<file path="config.mk">
export PLATFORM = ihp-sg13g2
export DESIGN_NAME = conv_run_ctrl
export DESIGN_NICKNAME = d
export VERILOG_FILES = /design/src/rtl/conv_run_ctrl.sv
export SDC_FILE = /design/constraint.sdc
export NUM_CORES = 1
export LEC_CHECK = 0
export ABC_AREA = 1
export BUFFER_PORTS_ARGS = -buffer_cell sg13g2_buf_2
export CAP_MARGIN = 5
export CELL_PAD_IN_SITES_DETAIL_PLACEMENT = 1
export CELL_PAD_IN_SITES_GLOBAL_PLACEMENT = 2
export CORE_MARGIN = 30
export CORE_UTILIZATION = 36
export CTS_CLUSTER_SIZE = 8
export DETAILED_ROUTE_END_ITERATION = 10
export PLACE_DENSITY = 0.8
export SLEW_MARGIN = 20
export SYNTH_ARGS = -nofsm -noshare
export SYNTH_HDL_FRONTEND = slang
export SYNTH_SLANG_ARGS = --single-unit
</file>
<file path="constraint.sdc">
create_clock -name clk -period 3.1 [get_ports clk]
set_clock_uncertainty 0.15 [all_clocks]
set_input_delay 0.155 -clock clk [delete_from_list [all_inputs] [get_ports clk]]
set_output_delay 0.155 -clock clk [all_outputs]
set_load 0.01 [all_outputs]
</file>
<file path="src/rtl/conv_run_ctrl.sv">
// conv_run_ctrl: sequences one convolution frame (arm, feed, stall on FIFO fill, drain, done); optional drain timeout via CONV_RUN_CTRL_TIMEOUT_EN
// Latency: state advances one cycle after its trigger; feed_en/feed_restart are registered and track state_o exactly
// Backpressure: feeding pauses once fifo_level >= HI_TH and resumes at fifo_level <= LO_TH; DRAIN waits for the output count
module conv_run_ctrl #(
  parameter int IMG_W     = 640,
  parameter int IMG_H     = 960,
  parameter int OUT_PIX   = IMG_W * IMG_H,
  parameter int LVL_W     = 10,
  parameter int HI_TH     = 768,
  parameter int LO_TH     = 256,
  parameter int DRAIN_TMO = 4096
) (
  input  logic             clk,
  input  logic             rstn,
  input  logic             csr_start,
  input  logic             csr_abort,
  input  logic             csr_irq_clr,
  input  logic             feed_valid,
  input  logic             conv_valid,
  input  logic [LVL_W-1:0] fifo_level,
  output logic             feed_restart,
  output logic             feed_en,
  output logic             busy,
  output logic             done,
  output logic             irq,
  output logic             timeout,
  output logic [2:0]       state_o,
  output logic [31:0]      in_count,
  output logic [31:0]      out_count,
  output logic [31:0]      cycle_count
);

  typedef enum logic [2:0] {
    S_IDLE  = 3'd0,
    S_ARM   = 3'd1,
    S_RUN   = 3'd2,
    S_STALL = 3'd3,
    S_DRAIN = 3'd4,
    S_DONE  = 3'd5
  } state_t;

  localparam logic [31:0]      IN_PIX = 32'(IMG_W * IMG_H);
  localparam logic [31:0]      OUT_N  = 32'(OUT_PIX);
  localparam logic [LVL_W-1:0] HI_LVL = LVL_W'(HI_TH);
  localparam logic [LVL_W-1:0] LO_LVL = LVL_W'(LO_TH);

  state_t      state;
  state_t      state_nx;
  logic        abort_hit;
  logic        arm_entry;
  logic        feed_last;
  logic        drain_done;
  logic        drain_tmo;
  logic [31:0] in_nx;
  logic [31:0] out_nx;

  function automatic logic [31:0] sat_inc(input logic [31:0] v, input logic en);
    return (en && (v != 32'hFFFF_FFFF)) ? v + 32'd1 : v;
  endfunction

  // Abort only means something once a frame has left IDLE
  assign abort_hit  = csr_abort && (state != S_IDLE);
  // ARM is only ever entered from IDLE or DONE, so this marks the start of a new frame
  assign arm_entry  = (state_nx == S_ARM);
  assign in_nx      = sat_inc(in_count, feed_valid);
  assign out_nx     = sat_inc(out_count, conv_valid);
  // The pixel that brings in_count up to the full image ends the feed phase
  assign feed_last  = feed_valid && (in_count == IN_PIX - 32'd1);
  // Completion counts the conv_valid arriving in the same cycle
  assign drain_done = (out_nx == OUT_N);

`ifdef CONV_RUN_CTRL_TIMEOUT_EN
  localparam int TW = $clog2(DRAIN_TMO + 1);
  logic [TW-1:0] drain_cnt;

  // The last allowed DRAIN cycle is the one where the counter reads DRAIN_TMO-1
  assign drain_tmo = (state == S_DRAIN) && (drain_cnt == TW'(DRAIN_TMO - 1));

  // Count cycles spent in DRAIN; restart from zero on every entry
  always_ff @(posedge clk or negedge rstn) begin
    if (!rstn) begin
      drain_cnt <= '0;
    end else if (state == S_DRAIN && state_nx == S_DRAIN) begin
      drain_cnt <= drain_cnt + 1'b1;
    end else begin
      drain_cnt <= '0;
    end
  end

  // Sticky flag: DRAIN gave up rather than completing; cleared at frame start
  always_ff @(posedge clk or negedge rstn) begin
    if (!rstn) begin
      timeout <= 1'b0;
    end else if (arm_entry) begin
      timeout <= 1'b0;
    end else if (state == S_DRAIN && state_nx == S_DONE && !drain_done) begin
      timeout <= 1'b1;
    end
  end
`else
  assign drain_tmo = 1'b0;
  assign timeout   = 1'b0;
`endif

  // State register
  always_ff @(posedge clk or negedge rstn) begin
    if (!rstn) begin
      state <= S_IDLE;
    end else begin
      state <= state_nx;
    end
  end

  // Next-state logic; abort overrides every other transition
  always_comb begin
    state_nx = state;
    if (abort_hit) begin
      state_nx = S_IDLE;
    end else begin
      case (state)
        S_IDLE, S_DONE: if (csr_start) state_nx = S_ARM;
        S_ARM:          state_nx = S_RUN;
        S_RUN: begin
          if (feed_last)                 state_nx = S_DRAIN;
          else if (fifo_level >= HI_LVL) state_nx = S_STALL;
        end
        S_STALL:        if (fifo_level <= LO_LVL) state_nx = S_RUN;
        S_DRAIN:        if (drain_done || drain_tmo) state_nx = S_DONE;
        default:        state_nx = S_IDLE;
      endcase
    end
  end

  // Status decoded straight from the state register
  always_comb begin
    state_o = state;
    busy    = (state == S_ARM) || (state == S_RUN) || (state == S_STALL) || (state == S_DRAIN);
    done    = (state == S_DONE);
  end

  // Registered controls computed from the next state so they line up with state_o; irq set beats clear
  always_ff @(posedge clk or negedge rstn) begin
    if (!rstn) begin
      feed_en      <= 1'b0;
      feed_restart <= 1'b0;
      irq          <= 1'b0;
    end else begin
      feed_en      <= (state_nx == S_RUN);
      feed_restart <= (state_nx == S_ARM);
      if (state_nx == S_DONE && state != S_DONE) begin
        irq <= 1'b1;
      end else if (csr_irq_clr && !abort_hit) begin
        irq <= 1'b0;
      end
    end
  end

  // Frame counters: zeroed on ARM entry, then count while busy; an abort freezes them
  always_ff @(posedge clk or negedge rstn) begin
    if (!rstn) begin
      in_count    <= '0;
      out_count   <= '0;
      cycle_count <= '0;
    end else if (arm_entry) begin
      in_count    <= '0;
      out_count   <= '0;
      cycle_count <= '0;
    end else if (!abort_hit) begin
      case (state)
        S_ARM: begin
          out_count   <= out_nx;
          cycle_count <= sat_inc(cycle_count, 1'b1);
        end
        S_RUN, S_STALL, S_DRAIN: begin
          in_count    <= in_nx;
          out_count   <= out_nx;
          cycle_count <= sat_inc(cycle_count, 1'b1);
        end
        default: begin
        end
      endcase
    end
  end

endmodule

</file>
<file path="ihp-sg13g2_excerpts/config.mk">
# Excerpt of ihp-sg13g2/config.mk
# A value set with ?= is a default, which the design's own settings replace.
export DONT_USE_CELLS += \
sg13g2_lgcp_1 \
sg13g2_sighold \
sg13g2_slgcp_1 \
sg13g2_dfrbp_2
export IO_PLACER_V ?= Metal2
export IO_PLACER_H ?= Metal3
export MIN_ROUTING_LAYER    ?= Metal2
export MAX_ROUTING_LAYER    ?= Metal5
</file>
<file path="ihp-sg13g2_excerpts/tech.lef">
# Excerpt of ihp-sg13g2/lef/sg13g2_tech.lef
LAYER Metal2
  TYPE ROUTING ;
  DIRECTION VERTICAL ;
  PITCH 0.48 ;
  WIDTH 0.20 ;
END Metal2
LAYER Metal3
  TYPE ROUTING ;
  DIRECTION HORIZONTAL ;
  PITCH 0.42 ;
  WIDTH 0.20 ;
END Metal3
LAYER Metal4
  TYPE ROUTING ;
  DIRECTION VERTICAL ;
  PITCH 0.48 ;
  WIDTH 0.20 ;
END Metal4
LAYER Metal5
  TYPE ROUTING ;
  DIRECTION HORIZONTAL ;
  PITCH 0.42 ;
  WIDTH 0.20 ;
END Metal5
# Excerpt of ihp-sg13g2/lef/sg13g2_stdcell.lef
SITE CoreSite
  CLASS CORE ;
  SIZE 0.48 BY 3.78 ;
END CoreSite
</file>
<file path="ihp-sg13g2_excerpts/setRC.tcl">
# Excerpt of ihp-sg13g2/setRC.tcl
# kohm/um and pF/um, for estimates until the routed wires are extracted.
set_layer_rc -layer Metal2 -resistance 2.53519E-03 -capacitance 1.69121E-04
set_layer_rc -layer Metal3 -resistance 1.54329E-03 -capacitance 1.82832E-04
set_layer_rc -layer Metal4 -resistance 6.31424E-04 -capacitance 1.66454E-04
set_layer_rc -layer Metal5 -resistance 6.84051E-04 -capacitance 8.57431E-05
set_wire_rc -signal -resistance 2.07259E-03 -capacitance 1.73072E-04
set_wire_rc -clock -resistance 2.48603E-03 -capacitance 1.44812E-04
</file>
<file path="ihp-sg13g2_excerpts/cells.lib">
/* Parts of the Liberty data used for synthesis and timing (excerpt, values as in the source). It
   holds, for a selection of cell families, the type with the most instances after synthesis of run
   1. It also covers part of the worst setup path after layout of run 1. Delay tables are given for
   some arcs of that path, cut to the rows and columns near its slews and loads. Everything else is
   left out. */
/* ihp-sg13g2/lib/sg13g2_stdcell_typ_1p20V_25C.lib */
library (sg13g2_stdcell_typ_1p20V_25C) {
  delay_model : table_lookup;
  capacitive_load_unit (1,pf);
  leakage_power_unit : "1pW";
  time_unit : "1ns";
  voltage_unit : "1V";
  nom_temperature : 25;
  nom_voltage : 1.2;
  operating_conditions (sg13g2_stdcell_typ_1p20V_25C) {
    process : 1;
    temperature : 25;
    voltage : 1.2;
  }
  lu_table_template (TIMING_DELAY_7x7ds1) {
    variable_1 : input_net_transition;
    variable_2 : total_output_net_capacitance;
  }
  cell (sg13g2_buf_2) {
    area : 9.072;
    pin (X) {
      direction : "output";
      function : "A";
      timing () {
        related_pin : "A";
        timing_sense : positive_unate;
        timing_type : combinational;
        cell_fall (TIMING_DELAY_7x7ds1) {
          index_1 ("0.0186, 0.0966");
          index_2 ("0.001, 0.0468");
          values ( \
            "0.0610477, 0.122568", \
            "0.0973287, 0.160149" \
          );
        }
      }
    }
    pin (A) {
      direction : "input";
      capacitance : 0.00261926;
    }
  }
  cell (sg13g2_buf_4) {
    area : 14.5152;
    pin (X) {
      direction : "output";
      function : "A";
      timing () {
        related_pin : "A";
        timing_sense : positive_unate;
        timing_type : combinational;
        cell_rise (TIMING_DELAY_7x7ds1) {
          index_1 ("0.0186, 0.0966");
          index_2 ("0.001, 0.0936, 0.156");
          values ( \
            "0.0708627, 0.146472, 0.190494", \
            "0.112562, 0.189354, 0.233147" \
          );
        }
      }
    }
    pin (A) {
      direction : "input";
      capacitance : 0.00370215;
    }
  }
  cell (sg13g2_dfrbpq_1) {
    area : 48.9888;
    cell_leakage_power : 510.516;
    pin (Q) {
      direction : "output";
      function : "IQ";
      timing () {
        related_pin : "CLK";
        timing_sense : non_unate;
        timing_type : rising_edge;
        cell_rise (TIMING_DELAY_7x7ds1) {
          index_1 ("0.0186, 0.0966, 0.174");
          index_2 ("0.0234, 0.039");
          values ( \
            "0.221556, 0.264872", \
            "0.259702, 0.303134", \
            "0.28525, 0.328671" \
          );
        }
      }
    }
    pin (CLK) {
      direction : "input";
      capacitance : 0.00276968;
    }
    pin (D) {
      direction : "input";
      capacitance : 0.00141962;
    }
    pin (RESET_B) {
      direction : "input";
      capacitance : 0.00508666;
    }
    ff (IQ,IQN) {
      clear : "RESET_B'";
      clocked_on : "CLK";
      next_state : "D";
    }
  }
  cell (sg13g2_inv_1) {
    area : 5.4432;
    cell_leakage_power : 63.0032;
    pin (Y) {
      direction : "output";
      function : "!(A)";
    }
    pin (A) {
      direction : "input";
      capacitance : 0.00286745;
    }
  }
  cell (sg13g2_nand2_1) {
    area : 7.2576;
    cell_leakage_power : 81.2456;
    pin (Y) {
      direction : "output";
      function : "!(A*B)";
    }
    pin (A) {
      direction : "input";
      capacitance : 0.00288593;
    }
    pin (B) {
      direction : "input";
      capacitance : 0.00297812;
    }
  }
  cell (sg13g2_nand2_2) {
    area : 10.8864;
    pin (Y) {
      direction : "output";
      function : "!(A*B)";
      timing () {
        related_pin : "B";
        timing_sense : negative_unate;
        timing_type : combinational;
        cell_fall (TIMING_DELAY_7x7ds1) {
          index_1 ("0.0966, 0.174, 0.3294");
          index_2 ("0.001, 0.0468, 0.078");
          values ( \
            "0.0573555, 0.170153, 0.237361", \
            "0.0707263, 0.201703, 0.271956", \
            "0.0874377, 0.253501, 0.332187" \
          );
        }
      }
    }
    pin (A) {
      direction : "input";
      capacitance : 0.00559162;
    }
    pin (B) {
      direction : "input";
      capacitance : 0.00571313;
    }
  }
  cell (sg13g2_nand4_1) {
    area : 10.8864;
    pin (Y) {
      direction : "output";
      function : "!(A*B*C*D)";
      timing () {
        related_pin : "C";
        timing_sense : negative_unate;
        timing_type : combinational;
        cell_fall (TIMING_DELAY_7x7ds1) {
          index_1 ("0.0966, 0.174");
          index_2 ("0.001, 0.0234");
          values ( \
            "0.10484, 0.287102", \
            "0.122763, 0.31317" \
          );
        }
      }
    }
    pin (A) {
      direction : "input";
      capacitance : 0.00287103;
    }
    pin (B) {
      direction : "input";
      capacitance : 0.00301034;
    }
    pin (C) {
      direction : "input";
      capacitance : 0.00302907;
    }
    pin (D) {
      direction : "input";
      capacitance : 0.00299934;
    }
  }
  cell (sg13g2_nor3_2) {
    area : 16.3296;
    pin (Y) {
      direction : "output";
      function : "!(A+B+C)";
      timing () {
        related_pin : "C";
        timing_sense : negative_unate;
        timing_type : combinational;
        cell_rise (TIMING_DELAY_7x7ds1) {
          index_1 ("0.0186, 0.0966, 0.174, 0.3294");
          index_2 ("0.001, 0.0468, 0.078");
          values ( \
            "0.0462979, 0.253526, 0.390759", \
            "0.0695274, 0.282839, 0.420789", \
            "0.0837911, 0.313448, 0.451341", \
            "0.103388, 0.372808, 0.514885" \
          );
        }
      }
    }
    pin (A) {
      direction : "input";
      capacitance : 0.00575969;
    }
    pin (B) {
      direction : "input";
      capacitance : 0.0057518;
    }
    pin (C) {
      direction : "input";
      capacitance : 0.00557185;
    }
  }
}
</file>
# Yosys cells after proc, flatten, opt, wreduce, memory -nomap -nowiden

Index checks and enable logic that the tools add are counted.

Logic and storage cells: 71
Register bits: 102

Mux-type cells: 21
Eq/ne operators: 15
Reductions and logical operators: 23
$add $sub $neg: 3
Magnitude comparators: 2

Operator list:

| cell                    | number |
|---|---|
| $mux W32                | 12 |
| $add A32 B1 Y32 const B | 3 |
| $ne A32 B32 Y1 const B  | 3 |
| $eq A32 B20 Y1 const B  | 2 |
| $mux W3                 | 6 |
| $pmux W3 S5             | 1 |
| $ge A10 B10 Y1 const B  | 1 |
| $le A10 B9 Y1 const B   | 1 |
| $reduce_bool A2 Y1      | 5 |
| $eq A3 B2 Y1 const B    | 3 |
| $eq A3 B3 Y1 const B    | 3 |
| $eq A3 B1 Y1 const B    | 2 |
| $logic_and A1 B1 Y1     | 6 |
| $reduce_and A3 Y1       | 2 |
| $reduce_or A4 Y1        | 1 |
| $logic_not A3 Y1        | 1 |
| $logic_or A1 B1 Y1      | 3 |
| $ne A3 B3 Y1 const B    | 1 |
| $reduce_bool A3 Y1      | 1 |
| $reduce_or A3 Y1        | 1 |
| $mux W1                 | 2 |
| $ne A2 B1 Y1 const B    | 1 |
| $reduce_and A2 Y1       | 1 |
| $reduce_or A2 Y1        | 1 |
| $logic_not A1 Y1        | 1 |

# Longest topological paths before layout

Gate-level depths: netlist of run 1.

Word-level depth: 10
Mapped depth: 24

# Worst setup path before layout of run 1

Ideal clock, no wire load.

Path kind: reg2reg
From: register cycle_count[0]
To: register cycle_count[14]
Path buffers: 2
Stages on the path, launching flop included: 19
Clock period less this slack: 2756 ps
Required time: 2830 ps
Setup time: 120 ps
Setup slack: 344 ps
Arrival time: 2486 ps
Cells stage by stage: dfrbpq_1 > nand2_2 > nor3_2 > nand4_1 > nor3_2 > nand4_1 > nor3_2 > nand3_1 > nor3_2 > nand4_1 > nor3_2 > nand3_1 > nor3_2 > nand3_1 > buf_4 > nand2_2 > buf_8 > nand2_2 > nand2_2

Cells in the longest elaborated chain, start to end: 5
Elaborated cells between the ends (all ways): 8

Ends and longest elaborated chain:

| element                | RTL line | RTL |
|---|---|---|
| from (decl)            | 30       | `output logic [31:0] cycle_count` |
| from (signal assigned) | 172      | `cycle_count <= sat_inc(cycle_count, 1'b1);` |
| from (signal assigned) | 177      | `cycle_count <= sat_inc(cycle_count, 1'b1);` |
| $add A32 B1 Y32        | 58       | `return (en && (v != 32'hFFFF_FFFF)) ? v + 32'd1 : v;` |
| $mux W32               | 58       |  |
| $mux W32               | -        |  |
| $mux W32               | 168      | `end else if (!abort_hit) begin` |
| $mux W32               | 164      | `end else if (arm_entry) begin` |

Parallel ways exist; a longest one is shown, timed or not. The select of a mux whose other input is x is not followed.
A chain may end at the register's enable or synchronous reset.

# Final worst setup path of run 1

From: register cycle_count[0]
To: register cycle_count[21]

Same word-level chain as after synthesis.

# The excerpt's cells in the synthesized netlist of run 1

Instances and area:

| library cell     | number | area of all instances (µm²) |
|---|---|---|
| nand2_1          | 213    | 1545.9 |
| dfrbpq_1         | 102    | 4996.9 |
| inv_1            | 74     | 402.8 |
| nand2_2          | 63     | 685.8 |
| nand4_1          | 46     | 500.8 |
| nor3_2           | 11     | 179.6 |
| buf_4            | 5      | 72.6 |
| buf_2            | 4      | 36.3 |
| other types (22) | 294    | 2899.3 |
| all cells        | 812    | 11320.0 |

# Worst setup path after layout of run 1, arc by arc

Extracted parasitics: loads include the wires, and delays are computed at the effective capacitance, not at the whole load.

Path kind: reg2reg
Clock arrival at the launching flip-flop: 0.3014 ns

Arcs:

| library cell | timing arc | edge in and out | input wire delay (ns) | slew at the input (ns) | fanout | output load (pF) | arc delay (ns) | arrival at the output (ns) |
|---|---|---|---|---|---|---|---|---|
| dfrbpq_1     | CLK to Q   | rise to rise    | 0.0000                | 0.0301                 | 5      | 0.0295           | 0.2438         | 0.5452 |
| nand2_2      | B to Y     | rise to fall    | 0.0006                | 0.1252                 | 3      | 0.0201           | 0.1120         | 0.6577 |
| nor3_2       | B to Y     | fall to rise    | 0.0003                | 0.0825                 | 4      | 0.0197           | 0.1696         | 0.8276 |
| nand4_1      | C to Y     | rise to fall    | 0.0004                | 0.1555                 | 1      | 0.0033           | 0.1376         | 0.9656 |
| buf_2        | A to X     | fall to fall    | 0.0000                | 0.0890                 | 3      | 0.0158           | 0.1139         | 1.0796 |
| nor3_2       | C to Y     | fall to rise    | 0.0002                | 0.0378                 | 2      | 0.0150           | 0.1157         | 1.1954 |
| nand4_1      | A to Y     | rise to fall    | 0.0003                | 0.1260                 | 2      | 0.0123           | 0.1869         | 1.3826 |
| nor3_2       | C to Y     | fall to rise    | 0.0002                | 0.1735                 | 2      | 0.0077           | 0.1171         | 1.4999 |
| nand3_1      | A to Y     | rise to fall    | 0.0001                | 0.1041                 | 2      | 0.0120           | 0.1442         | 1.6442 |
| nor3_2       | C to Y     | fall to rise    | 0.0001                | 0.1274                 | 2      | 0.0090           | 0.1135         | 1.7579 |
| nand4_1      | A to Y     | rise to fall    | 0.0001                | 0.1044                 | 2      | 0.0140           | 0.1940         | 1.9520 |
| nor3_2       | C to Y     | fall to rise    | 0.0002                | 0.1885                 | 2      | 0.0070           | 0.1163         | 2.0686 |
| nand3_1      | A to Y     | rise to fall    | 0.0000                | 0.1027                 | 2      | 0.0089           | 0.1234         | 2.1920 |
| nor3_2       | C to Y     | fall to rise    | 0.0001                | 0.1042                 | 2      | 0.0122           | 0.1234         | 2.3155 |
| nand3_1      | A to Y     | rise to fall    | 0.0002                | 0.1184                 | 2      | 0.0138           | 0.1610         | 2.4767 |
| nand2_2      | B to Y     | fall to rise    | 0.0002                | 0.1433                 | 2      | 0.0095           | 0.0745         | 2.5513 |
| buf_4        | A to X     | rise to rise    | 0.0001                | 0.0536                 | 3      | 0.0194           | 0.1046         | 2.6560 |
| buf_2        | A to X     | rise to rise    | 0.0005                | 0.0368                 | 8      | 0.0551           | 0.1464         | 2.8029 |
| nand2_2      | A to Y     | rise to fall    | 0.0010                | 0.1188                 | 1      | 0.0074           | 0.0698         | 2.8737 |
| nand2_2      | A to Y     | fall to rise    | 0.0001                | 0.0501                 | 1      | 0.0044           | 0.0336         | 2.9074 |

Arrival time: 2.9074 ns
Required time: 3.1344 ns
Setup slack: 0.2270 ns

==> flow_metrics.env, run 1 <==
export IMPL_vias_per_cell=5.71
export IMPL_coreArea_um2=30700
export IMPL_fmaxAchievable_mhz=348
export IMPL_yosysWarnings=1
export IMPL_powerDensity_nw_per_um2=305
export IMPL_ir_drop_mv=11.7
export IMPL_crit_type="flip-flop to flip-flop"
export IMPL_grt_pass1_wl_mm=43.1
export IMPL_antenna_found_initial=0
export IMPL_clk_pin_slew_ns=0.03
export IMPL_detail_route_wirelength_metal2_mm=15.5
export IMPL_fin_crit_ns=2.87
export IMPL_wl_metal4_um=105
export IMPL_critPathMaxStageDelay_ns=0.24
export IMPL_hold_viol=0
export IMPL_crit_buf_inv=3
export IMPL_path_max_fanout=8
export IMPL_pre_cts_slack_ns=-0.107
export IMPL_synthesis_instances=812
export IMPL_worst_setup_path_start_kind="flip-flop"
export IMPL_io_buffers=120
export IMPL_fin_nets=1043
export IMPL_synth_top_cell_area_share_pct=44.1
export IMPL_crit_path_end_kind="flip-flop"
export IMPL_syn_num_nets=829
export IMPL_die_w_um=237
export IMPL_drt_wl_total_mm=28.4
export IMPL_dr_pass1_iters=4
export IMPL_clkSinkCount=102
export IMPL_tap_cells=0
export IMPL_status="finished, violations left"
export IMPL_slowest_stage="dfrbpq_1"
export IMPL_period_share_pct=92.7
export IMPL_yosys_top_cells_area="dfrbpq_1 (44%), nand2_1 (14%), nand2_2 (6.1%)"
export IMPL_first_iter_violations=199
export IMPL_grt_pass1_vias=6246
export IMPL_synth_top_cell_by_area="dfrbpq_1"
export IMPL_yosys_register_bits=102
export IMPL_grt_ovfl_total=0
export IMPL_synth_distinct_cells=30
export IMPL_netlist_area_um2=11300
export IMPL_grt_max_degree=17
export IMPL_cp_arrival_ns=2.91
export IMPL_crit_path_frequent_cell="nor3_2"
export IMPL_fin_ws_ns=0.227
export IMPL_ctsRootBufferMaster="buf_8"
export IMPL_nFillCells=2250
export IMPL_yosysSeqAreaShare_pct=44.1
export IMPL_drv_cap=0
export IMPL_setup_viol=0
export IMPL_violations="fanout limit"
export IMPL_ioPinCount=122
export IMPL_final_layout_size_suffix_gt1_share_pct=25.1
export IMPL_tightest_slew_ns=0.311
export IMPL_die_area_um2=56300
export IMPL_synth_area_per_cell_um2=13.9
export IMPL_top_layer_used="Metal4"
export IMPL_crit_required_ns=3.13
export IMPL_routedWlPerCell_um=27.4
export IMPL_path_cells="nand2_2 -> nor3_2 -> nand4_1 -> buf_2 -> nor3_2 -> nand4_1 -> nor3_2 -> nand3_1 -> nor3_2 -> nand4_1 -> nor3_2 -> nand3_1 -> nor3_2 -> nand3_1 -> nand2_2 -> buf_4 -> buf_2 -> nand2_2 -> nand2_2"
export IMPL_fanout_violations=1
export IMPL_num_vias=5900
export IMPL_total_power_mw=4.23
export IMPL_leakage_nw=1020
export IMPL_wl_metal3_mm=12.8
export IMPL_tritoncts="built"
export IMPL_hpwl_mm=22.6
export IMPL_start_util_pct=36.9
export IMPL_cts_max_level=4
export IMPL_placementRows=46
export IMPL_relSlewSlack_pct=87.6
export IMPL_gp_congestion=0.526
export IMPL_die_y_um=237
export IMPL_clk_latency_ns=0.31
export IMPL_track_usage_pct=6.75
export IMPL_final_antenna_net_count=0
export IMPL_synthFlopType="dfrbpq_1"
export IMPL_clockBufferDepth=2
export IMPL_cts_inserted_buffers=17
export IMPL_n_antenna_cell=0
export IMPL_crit_family="simple AND/OR/NAND/NOR gates"
export IMPL_syn_to_final_growth_pct=22.7
export IMPL_drcViolationCount=0
export IMPL_worstHoldPathType="input port to flip-flop"
export IMPL_drv_slew=0
-- worst min-delay path, cell delays in order --
cell and delay, ns:
buf_2 0.07, nand3b_1 0.06, nand2_1 0.05, nand2_1 0.06, o21ai_1 0.06
-- logic make-up after synthesis --
family                 Yosys count  share of synthesized area (%)
XOR/XNOR                        46                           5.90
AO/OA/AOI/OAI                   74                           6.11
flip-flops                     102                           44.1
other                            1                         0.0641
AND/OR/NAND/NOR                483                           37.4
buffers and inverters          106                           6.43
-- synth_stat cells (all sizes together), types with 26 or more instances --
| master | n |
|---|---|
| a21oi | 26 |
| xnor2 | 33 |
| o21ai | 45 |
| nand3 | 33 |
| nor3 | 27 |
| nor2b | 27 |
| inv | 74 |
| nand4 | 46 |
| nor2 | 49 |
| nand2 | 276 |
| buf | 32 |
| dfrbpq | 102 |
-- power breakdown --
group | total (mW) | switching (mW) | internal [mW]
Clock | 1.20 | 0.420 | 0.783
Sequential | 1.95 | 0.0502 | 1.90
Combinational | 1.08 | 0.687 | 0.389
-- final timing paths --
check | startpoint | endpoint | slack, ns | cells after the start
worst min-delay path | conv_valid | out_count[2]$_DFFE_PN0P_ | 0.03 | 5
worst max register to register | cycle_count[0]$_DFFE_PN0P_ | cycle_count[21]$_DFFE_PN0P_ | 0.23 | 19
worst max-delay path | cycle_count[0]$_DFFE_PN0P_ | cycle_count[21]$_DFFE_PN0P_ | 0.23 | 19
worst min register to register | cycle_count[8]$_DFFE_PN0P_ | cycle_count[8]$_DFFE_PN0P_ | 0.15 | 2
max in group asynchronous | rstn | out_count[8]$_DFFE_PN0P_ | 1.74 | 5
min in group asynchronous | rstn | in_count[10]$_DFFE_PN0P_ | 0.32 | 2
-- metal layers --
layer   vias up  track usage (%)
Metal1     3147                -
Metal2     2719             16.7
Metal3       34             10.9
Metal4        0                0
Metal5        -                0
-- cells in the final DEF (no fill, tap or decap), types with 12 or more instances in the layout --
master	netlist	routed
nand2_1	213	208
buf_2	4	139
dfrbpq_1	102	102
inv_1	74	83
buf_1	20	75
nand2_2	63	68
nand4_1	46	46
nor2_1	49	45
o21ai_1	45	45
nand3_1	33	33
xnor2_1	33	33
a21oi_1	24	24
nor2b_1	23	22
buf_16	0	16
nor3_1	16	14
xor2_1	13	13
nor3_2	11	13
nand2b_1	12	12
-- flip-flops by register name (all words and copies together) (netlist names) --
name	flops
cycle_count	32
feed_en	1
feed_restart	1
in_count	32
irq	1
out_count	32
state_o	3
-- layout make-up --
cell class / count / area [µm²] / share of cell area [%]
clock inverters: 10 / 54.4 / 0.392
inverters: 74 / 405 / 2.91
repair buffers: 227 / 2030 / 14.6
clock buffers: 17 / 749 / 5.40
flip-flops and latches: 102 / 5000 / 36.0
multi-input cells: 603 / 5640 / 40.6
tie cells: 1 / 7.26 / 0.0523
-- what timing repair did --
item | in CTS | in global routing
pin swaps | 1 | 7
hold buffers | 2 | 0
gates resized for setup | 1 | 20
setup buffers | 1 | 24
endpoints found under the setup margin | 82 | 96
endpoints found under the hold margin | 2 | 0
-- per-stage QoR --
step | hold slack (ns) | instance area [µm²] | util, % | std cells | setup TNS [ns]
6_report | 0.0343 | 13900 | 45.2 | 1034 | 0
2_1_floorplan | 0.102 | 11300 | - | 812 | 0
5_1_grt | 0.0459 | 13900 | 45.2 | 1034 | -0.0723
3_5_place_dp | 0.145 | 12700 | 41.5 | 980 | -4.86
3_3_place_gp | 0.140 | 12700 | 41.5 | 980 | -1.04
4_1_cts | 0.00623 | 13600 | 44.3 | 1010 | 0
No activity file was read; power rests on OpenSTA's default activity.
==> inputs of run 2 (changes only) <==
--- a/config.mk
+++ b/config.mk
@@ -5,13 +5,12 @@
 export SDC_FILE = /design/constraint.sdc
 export NUM_CORES = 1
 export LEC_CHECK = 0
-export ABC_AREA = 1
 export BUFFER_PORTS_ARGS = -buffer_cell sg13g2_buf_2
 export CAP_MARGIN = 5
 export CELL_PAD_IN_SITES_DETAIL_PLACEMENT = 1
 export CELL_PAD_IN_SITES_GLOBAL_PLACEMENT = 2
 export CORE_MARGIN = 30
-export CORE_UTILIZATION = 36
+export CORE_UTILIZATION = 37
 export CTS_CLUSTER_SIZE = 8
 export DETAILED_ROUTE_END_ITERATION = 10
 export PLACE_DENSITY = 0.8
==> flow_metrics.env, run 2 <==
export IMPL_die_y_um=236
export IMPL_clockBufferDepth=2
export IMPL_relSlewSlack_pct=81.6
export IMPL_ctsRootBufferMaster="buf_8"
export IMPL_final_common_cell="o21ai_1"
export IMPL_clock_power_share_pct=30.2
export IMPL_p_switching_mw=1.02
export IMPL_tns_ns=0
export IMPL_crit_path_frequent_cell="nand4_1"
export IMPL_grt_ovfl_total=0
export IMPL_slowest_stage="nor4_2"
export IMPL_path_max_fanout=8
export IMPL_coreArea_um2=30500
export IMPL_die_w_um=236
export IMPL_tap_cells=0
export IMPL_layout_common_cells="o21ai_1 (124), buf_2 (123), nand2_1 (106)"
export IMPL_place_inst=891
export IMPL_clkSinkCount=102
export IMPL_critPathMaxStageDelay_ns=0.39
export IMPL_switching_share_pct=25.7
export IMPL_top_regs="cycle_count: 32 flops, in_count: 32 flops, out_count: 32 flops"
export IMPL_drcViolationCount=0
export IMPL_fin_ws_ns=0.347
export IMPL_tritoncts="built"
export IMPL_fmaxAchievable_mhz=363
export IMPL_start_util_pct=37.6
export IMPL_powerDensity_nw_per_um2=305
export IMPL_detail_route_wirelength_metal2_mm=16.4
export IMPL_nFillCells=2184
export IMPL_synthesis_instances=767
export IMPL_hpwl_mm=23.8
export IMPL_synth_most_common_cell="o21ai_1"
export IMPL_cp_arrival_ns=2.78
export IMPL_routedWlPerCell_um=32.3
export IMPL_setup_viol=0
export IMPL_rsz0062_at_grt="no"
export IMPL_synth_top_cell_by_area="dfrbpq_1"
export IMPL_ir_drop_mv=10.5
export IMPL_p_int_mw=2.96
export IMPL_wl_metal3_mm=12.9
export IMPL_yosys_register_bits=102
export IMPL_synth_commonest_cells="o21ai_1 (124), nand2_1 (106), dfrbpq_1 (102)"
export IMPL_num_vias=6016
export IMPL_fin_crit_ns=2.75
export IMPL_gp_congestion=0.547
export IMPL_period_share_pct=88.8
export IMPL_dr_pass1_iters=4
export IMPL_violations="fanout limit"
export IMPL_grt_max_degree=17
export IMPL_synth_distinct_cells=34
export IMPL_fin_nets=931
export IMPL_reg2reg_slack_ns=0.35
export IMPL_grt_pass1_vias=6258
export IMPL_crit_buf_inv=2
export IMPL_leakage_nw=1070
export IMPL_final_antenna_net_count=0
export IMPL_status="finished, violations left"
export IMPL_crit_family="simple AND/OR/NAND/NOR gates"
export IMPL_crit_required_ns=3.13
export IMPL_drv_cap=0
export IMPL_first_iter_violations=283
export IMPL_wl_metal4_um=452
export IMPL_grt_pass1_wl_mm=45.2
export IMPL_vias_per_cell=6.52
export IMPL_die_area_um2=55600
export IMPL_synth_top_cell_area_share_pct=43.7
export IMPL_io_buffers=120
export IMPL_worstHoldPathType="input port to flip-flop"
export IMPL_path_cells="nand4_1 -> nor4_2 -> nand4_1 -> mux2_1 -> nand4_1 -> or4_1 -> a21oi_2 -> buf_2 -> buf_1 -> o21ai_1"
export IMPL_worst_setup_path_start_kind="flip-flop"
export IMPL_fanout_violations=1
export IMPL_crit_path_end_kind="flip-flop"
export IMPL_drt_wl_total_mm=29.8
export IMPL_tightest_slew_ns=0.461
export IMPL_pwr_share_seq_pct=50.9
export IMPL_clk_pin_slew_ns=0.03
export IMPL_crit_type="flip-flop to flip-flop"
export IMPL_yosys_top_cells_area="dfrbpq_1 (44%), o21ai_1 (9.8%), nand2_1 (6.7%)"
export IMPL_yosysSeqAreaShare_pct=43.7
export IMPL_placementRows=46
export IMPL_drv_slew=0
export IMPL_track_usage_pct=7.08
export IMPL_ioPinCount=122
export IMPL_syn_num_nets=784
export IMPL_syn_to_final_growth_pct=14.2
export IMPL_cts_max_level=4
export IMPL_final_layout_size_suffix_gt1_share_pct=15.7
export IMPL_antenna_found_initial=0
export IMPL_netlist_area_um2=11400
export IMPL_synth_area_per_cell_um2=14.9
export IMPL_pre_cts_slack_ns=0.400
export IMPL_n_antenna_cell=0
export IMPL_finalNonFillerCells=922
export IMPL_cts_inserted_buffers=17
export IMPL_synthFlopType="dfrbpq_1"
export IMPL_yosysWarnings=1
export IMPL_hold_viol=0
export IMPL_clk_latency_ns=0.30
export IMPL_pwr_share_comb_pct=18.9
run 2: area by class of cell:
cell class / count / area, µm² / area share (%)
clock buffers: 17 / 749 / 5.73
tie cells: 1 / 7.26 / 0.0555
repair buffers: 184 / 1590 / 12.2
inverters: 29 / 158 / 1.21
clock inverters: 10 / 54.4 / 0.416
flip-flops and latches: 102 / 5000 / 38.2
multi-input cells: 579 / 5520 / 42.2
run 2: worst register-to-register path, stage by stage (launching register included):
cell      delay (ns)
dfrbpq_1        0.27
nand4_1         0.26
nor4_2          0.39
nand4_1         0.32
mux2_1          0.21
nand4_1         0.09
or4_1           0.26
a21oi_2         0.18
buf_2           0.18
buf_1           0.21
o21ai_1         0.11
run 2: metal layers:
metal | GRT usage, % | share of wire, % | up-vias
Metal1 | - | - | 3062
Metal2 | 18.0 | 55 | 2860
Metal3 | 11.0 | 43 | 91
Metal4 | 0.0315 | 1.5 | 3
Metal5 | 0 | 0.034 | -
run 2: path summary, 6_finish.rpt:
check / start / endpoint / depth (start not counted)
worst max register to register: out_count[16]$_DFFE_PN0P_ / out_count[2]$_DFFE_PN0P_ / 10
worst min-delay path: conv_valid / out_count[19]$_DFFE_PN0P_ / 5
worst max-delay path: out_count[16]$_DFFE_PN0P_ / out_count[2]$_DFFE_PN0P_ / 10
min in group asynchronous: rstn / in_count[23]$_DFFE_PN0P_ / 2
worst min register to register: cycle_count[31]$_DFFE_PN0P_ / cycle_count[31]$_DFFE_PN0P_ / 2
max in group asynchronous: rstn / in_count[1]$_DFFE_PN0P_ / 5
run 2: cells by family after synthesis:
| group | count (synthesis) | synth area share (%) |
|---|---|---|
| multiplexers | 10 | 1.59 |
| other | 1 | 0.0634 |
| buffers and inverters | 85 | 8.08 |
| AND/OR/NAND/NOR | 393 | 31.5 |
| flip-flops | 102 | 43.7 |
| XOR/XNOR | 12 | 1.52 |
| AO/OA/AOI/OAI | 164 | 13.6 |
run 2: power by group through the flow:
stage | Combinational [mW] | Clock (mW) | Sequential, mW
finish | 0.754 | 1.20 | 2.03
global route | 0.842 | 1.27 | 2.04
CTS | 0.767 | 1.22 | 2.03
detailed placement | 0.761 | 0 | 2.05
global placement | 0.741 | 0 | 2.04
floorplan | 0.622 | 0 | 2.02
run 2: timing repair:
item | in CTS | in global routing
hold buffers | 4 | 0
setup buffers | 0 | 0
endpoints found under the hold margin | 7 | 0
resized for setup | 0 | 0
run 2: stage by stage:
| step | util (%) | power [mW] | hold WS, ns | instance area (µm²) |
|---|---|---|---|---|
| after floorplan | - | 2.64 | 0.0712 | 11400 |
| after global placement | 40.1 | 2.78 | 0.153 | 12200 |
| final | 42.9 | 3.98 | 0.0717 | 13100 |
| after detailed placement | 40.1 | 2.81 | 0.161 | 12200 |
| after global routing | 42.9 | 4.16 | 0.0892 | 13100 |
| after CTS | 42.9 | 4.02 | 0.0455 | 13100 |
==> inputs of run 3 (changes only) <==
--- a/config.mk
+++ b/config.mk
@@ -11,9 +11,11 @@
 export CELL_PAD_IN_SITES_GLOBAL_PLACEMENT = 2
 export CORE_MARGIN = 30
 export CORE_UTILIZATION = 37
+export CTS_CLUSTER_DIAMETER = 40
 export CTS_CLUSTER_SIZE = 8
 export DETAILED_ROUTE_END_ITERATION = 10
 export PLACE_DENSITY = 0.8
+export REMOVE_ABC_BUFFERS = 1
 export SLEW_MARGIN = 20
 export SYNTH_ARGS = -nofsm -noshare
 export SYNTH_HDL_FRONTEND = slang
==> flow_metrics.env, run 3 (synthesis results as in run 2) <==
export IMPL_status="finished, violations left"
export IMPL_violations="fanout limit"
export IMPL_io_buffers=120
export IMPL_powerDensity_nw_per_um2=304
export IMPL_coreArea_um2=30500
export IMPL_cts_max_level=4
export IMPL_num_vias=6040
export IMPL_antenna_found_initial=0
export IMPL_start_util_pct=37.6
export IMPL_path_max_fanout=8
export IMPL_n_antenna_cell=0
export IMPL_finalNonFillerCells=926
export IMPL_ir_drop_mv=6.53
export IMPL_ioPinCount=122
export IMPL_fin_ws_ns=0.204
export IMPL_reg2reg_depth=12
export IMPL_p_int_mw=2.97
export IMPL_final_layout_size_suffix_gt1_share_pct=16.0
export IMPL_fin_nets=935
export IMPL_track_usage_pct=7.16
export IMPL_fin_hold_ws_ns=0.115
export IMPL_routedWlPerCell_um=32.5
export IMPL_hold_start="fifo_level[9]"
export IMPL_fmaxAchievable_mhz=345
export IMPL_clock_power_share_pct=30.0
export IMPL_top_regs="cycle_count: 32 flops, in_count: 32 flops, out_count: 32 flops"
export IMPL_gp_congestion=0.544
export IMPL_rsz0062_at_grt="no"
export IMPL_hold_depth=5
export IMPL_tightest_slew_ns=0.491
export IMPL_busiest_layer="Metal2"
export IMPL_pwr_share_seq_pct=50.8
export IMPL_final_common_cell="buf_2"
export IMPL_hold_viol=0
export IMPL_reg2reg_slack_ns=0.20
export IMPL_syn_to_final_growth_pct=14.7
export IMPL_leakage_nw=1060
export IMPL_pre_cts_slack_ns=0.222
export IMPL_die_y_um=236
export IMPL_dr_pass1_iters=4
export IMPL_use_metal4_pct=0.0867
export IMPL_metal3_usage_pct=11.7
export IMPL_fin_crit_ns=2.90
export IMPL_die_w_um=236
export IMPL_first_iter_violations=269
export IMPL_grt_ovfl_total=0
export IMPL_grt_pass1_wl_mm=45.8
export IMPL_drv_cap=0
export IMPL_hpwl_mm=24.0
export IMPL_path_cells="nand4_1 -> nor4_2 -> buf_1 -> nand3_1 -> a21oi_1 -> nand4_1 -> or4_1 -> a21oi_2 -> buf_2 -> buf_4 -> buf_1 -> o21ai_1"
export IMPL_worstHoldPathType="input port to flip-flop"
export IMPL_crit_required_ns=3.11
export IMPL_pwr_share_comb_pct=19.2
export IMPL_cts_inserted_buffers=17
export IMPL_crit_path_end_kind="flip-flop"
export IMPL_vias_per_cell=6.52
export IMPL_slowest_stage="nor4_2"
export IMPL_setup_viol=0
export IMPL_p_switching_mw=1.03
export IMPL_total_power_mw=3.99
export IMPL_fanout_violations=1
export IMPL_switching_share_pct=25.7
export IMPL_clk_latency_ns=0.30
export IMPL_grt_pass1_vias=6338
export IMPL_final_antenna_net_count=0
export IMPL_relSlewSlack_pct=80.4
export IMPL_placementRows=46
export IMPL_drcViolationCount=0
export IMPL_clkSinkCount=102
export IMPL_cts_resized=0
export IMPL_clockBufferDepth=2
export IMPL_drv_slew=0
export IMPL_grt_max_degree=17
export IMPL_clk_pin_slew_ns=0.03
export IMPL_crit_type="flip-flop to flip-flop"
export IMPL_worst_setup_path_start_kind="flip-flop"
export IMPL_use_metal2_pct=17.5
export IMPL_tritoncts="built"
export IMPL_die_area_um2=55600
export IMPL_cp_arrival_ns=2.91
export IMPL_worstReg2RegStart="out_count[16]$_DFFE_PN0P_"
export IMPL_tap_cells=0
export IMPL_period_share_pct=93.4
export IMPL_critPathMaxStageDelay_ns=0.33
export IMPL_drt_wl_total_mm=30.1
export IMPL_hold_path_end="feed_en$_DFF_PN0_"
export IMPL_ctsRootBufferMaster="buf_8"
export IMPL_r2r_end="in_count[30]$_DFFE_PN0P_"
export IMPL_layout_common_cells="buf_2 (125), o21ai_1 (124), nand2_1 (106)"
export IMPL_place_inst=892
run 3: cell count changes in the layout (fill, tap and decap cells not counted), sizes merged:
cell	delta
buf	+3
dlygate4sd3	+1
run 3: power groups by stage:
stage | sequential (mW) | combinational (mW) | clock [mW]
3_5_place_dp | 2.04 | 0.781 | 0
4_1_cts | 2.03 | 0.789 | 1.22
3_3_place_gp | 2.04 | 0.764 | 0
2_1_floorplan | 2.05 | 0.344 | 0
5_1_grt | 2.04 | 0.866 | 1.27
6_report | 2.03 | 0.767 | 1.20
run 3: cell type report:
cell class / instances / area (µm²)
clock buffers: 17 / 749
clock inverters: 10 / 54.4
fillers: 2182 / 17300
repair buffers: 188 / 1640
inverters: 29 / 158
multi-input cells: 579 / 5520
tie cells: 1 / 7.26
flip-flops and latches: 102 / 5000
run 3: how the worst max path moves through the flow:
stage	cells after the start	start	slack [ns]	to
after detailed placement	12	out_count[9]$_DFFE_PN0P_	0.22	in_count[21]$_DFFE_PN0P_
after floorplan	7	out_count[8]$_DFFE_PN0P_	-0.12	feed_restart$_DFF_PN0_
after global routing	12	out_count[16]$_DFFE_PN0P_	0.03	in_count[30]$_DFFE_PN0P_
after CTS	12	out_count[9]$_DFFE_PN0P_	0.18	in_count[30]$_DFFE_PN0P_
after global placement	11	out_count[9]$_DFFE_PN0P_	0.42	cycle_count[21]$_DFFE_PN0P_
final	12	out_count[16]$_DFFE_PN0P_	0.20	in_count[30]$_DFFE_PN0P_
run 3: metal layers:
layer	routed length (µm)	vias up	part of all wire, %
Metal5	3	-	0.010
Metal1	-	3075	-
Metal2	16000	2883	53
Metal4	506	2	1.7
Metal3	13600	80	45
run 3: timing repair:
item                                    CTS  global route
endpoints found under the setup margin    0             9
setup buffers                             0             2
hold buffers                              5             0
hold endpoints to repair                  9             0
run 3: worst max-delay path, delay by kind of cell (launching register included):
| family | cells | cell delay [ns] |
|---|---|---|
| buf+inv | 4 | 0.72 |
| compound gates | 3 | 0.43 |
| flops | 1 | 0.26 |
| simple gates | 5 | 1.19 |
run 3: through the flow:
step / setup TNS (ns) / util (%) / cell area (µm²)
5_1_grt: 0 / 43.1 / 13100
4_1_cts: 0 / 43.0 / 13100
2_1_floorplan: -5.49 / - / 10700
3_5_place_dp: 0 / 40.1 / 12200
3_3_place_gp: 0 / 40.1 / 12200
6_report: 0 / 43.1 / 13100
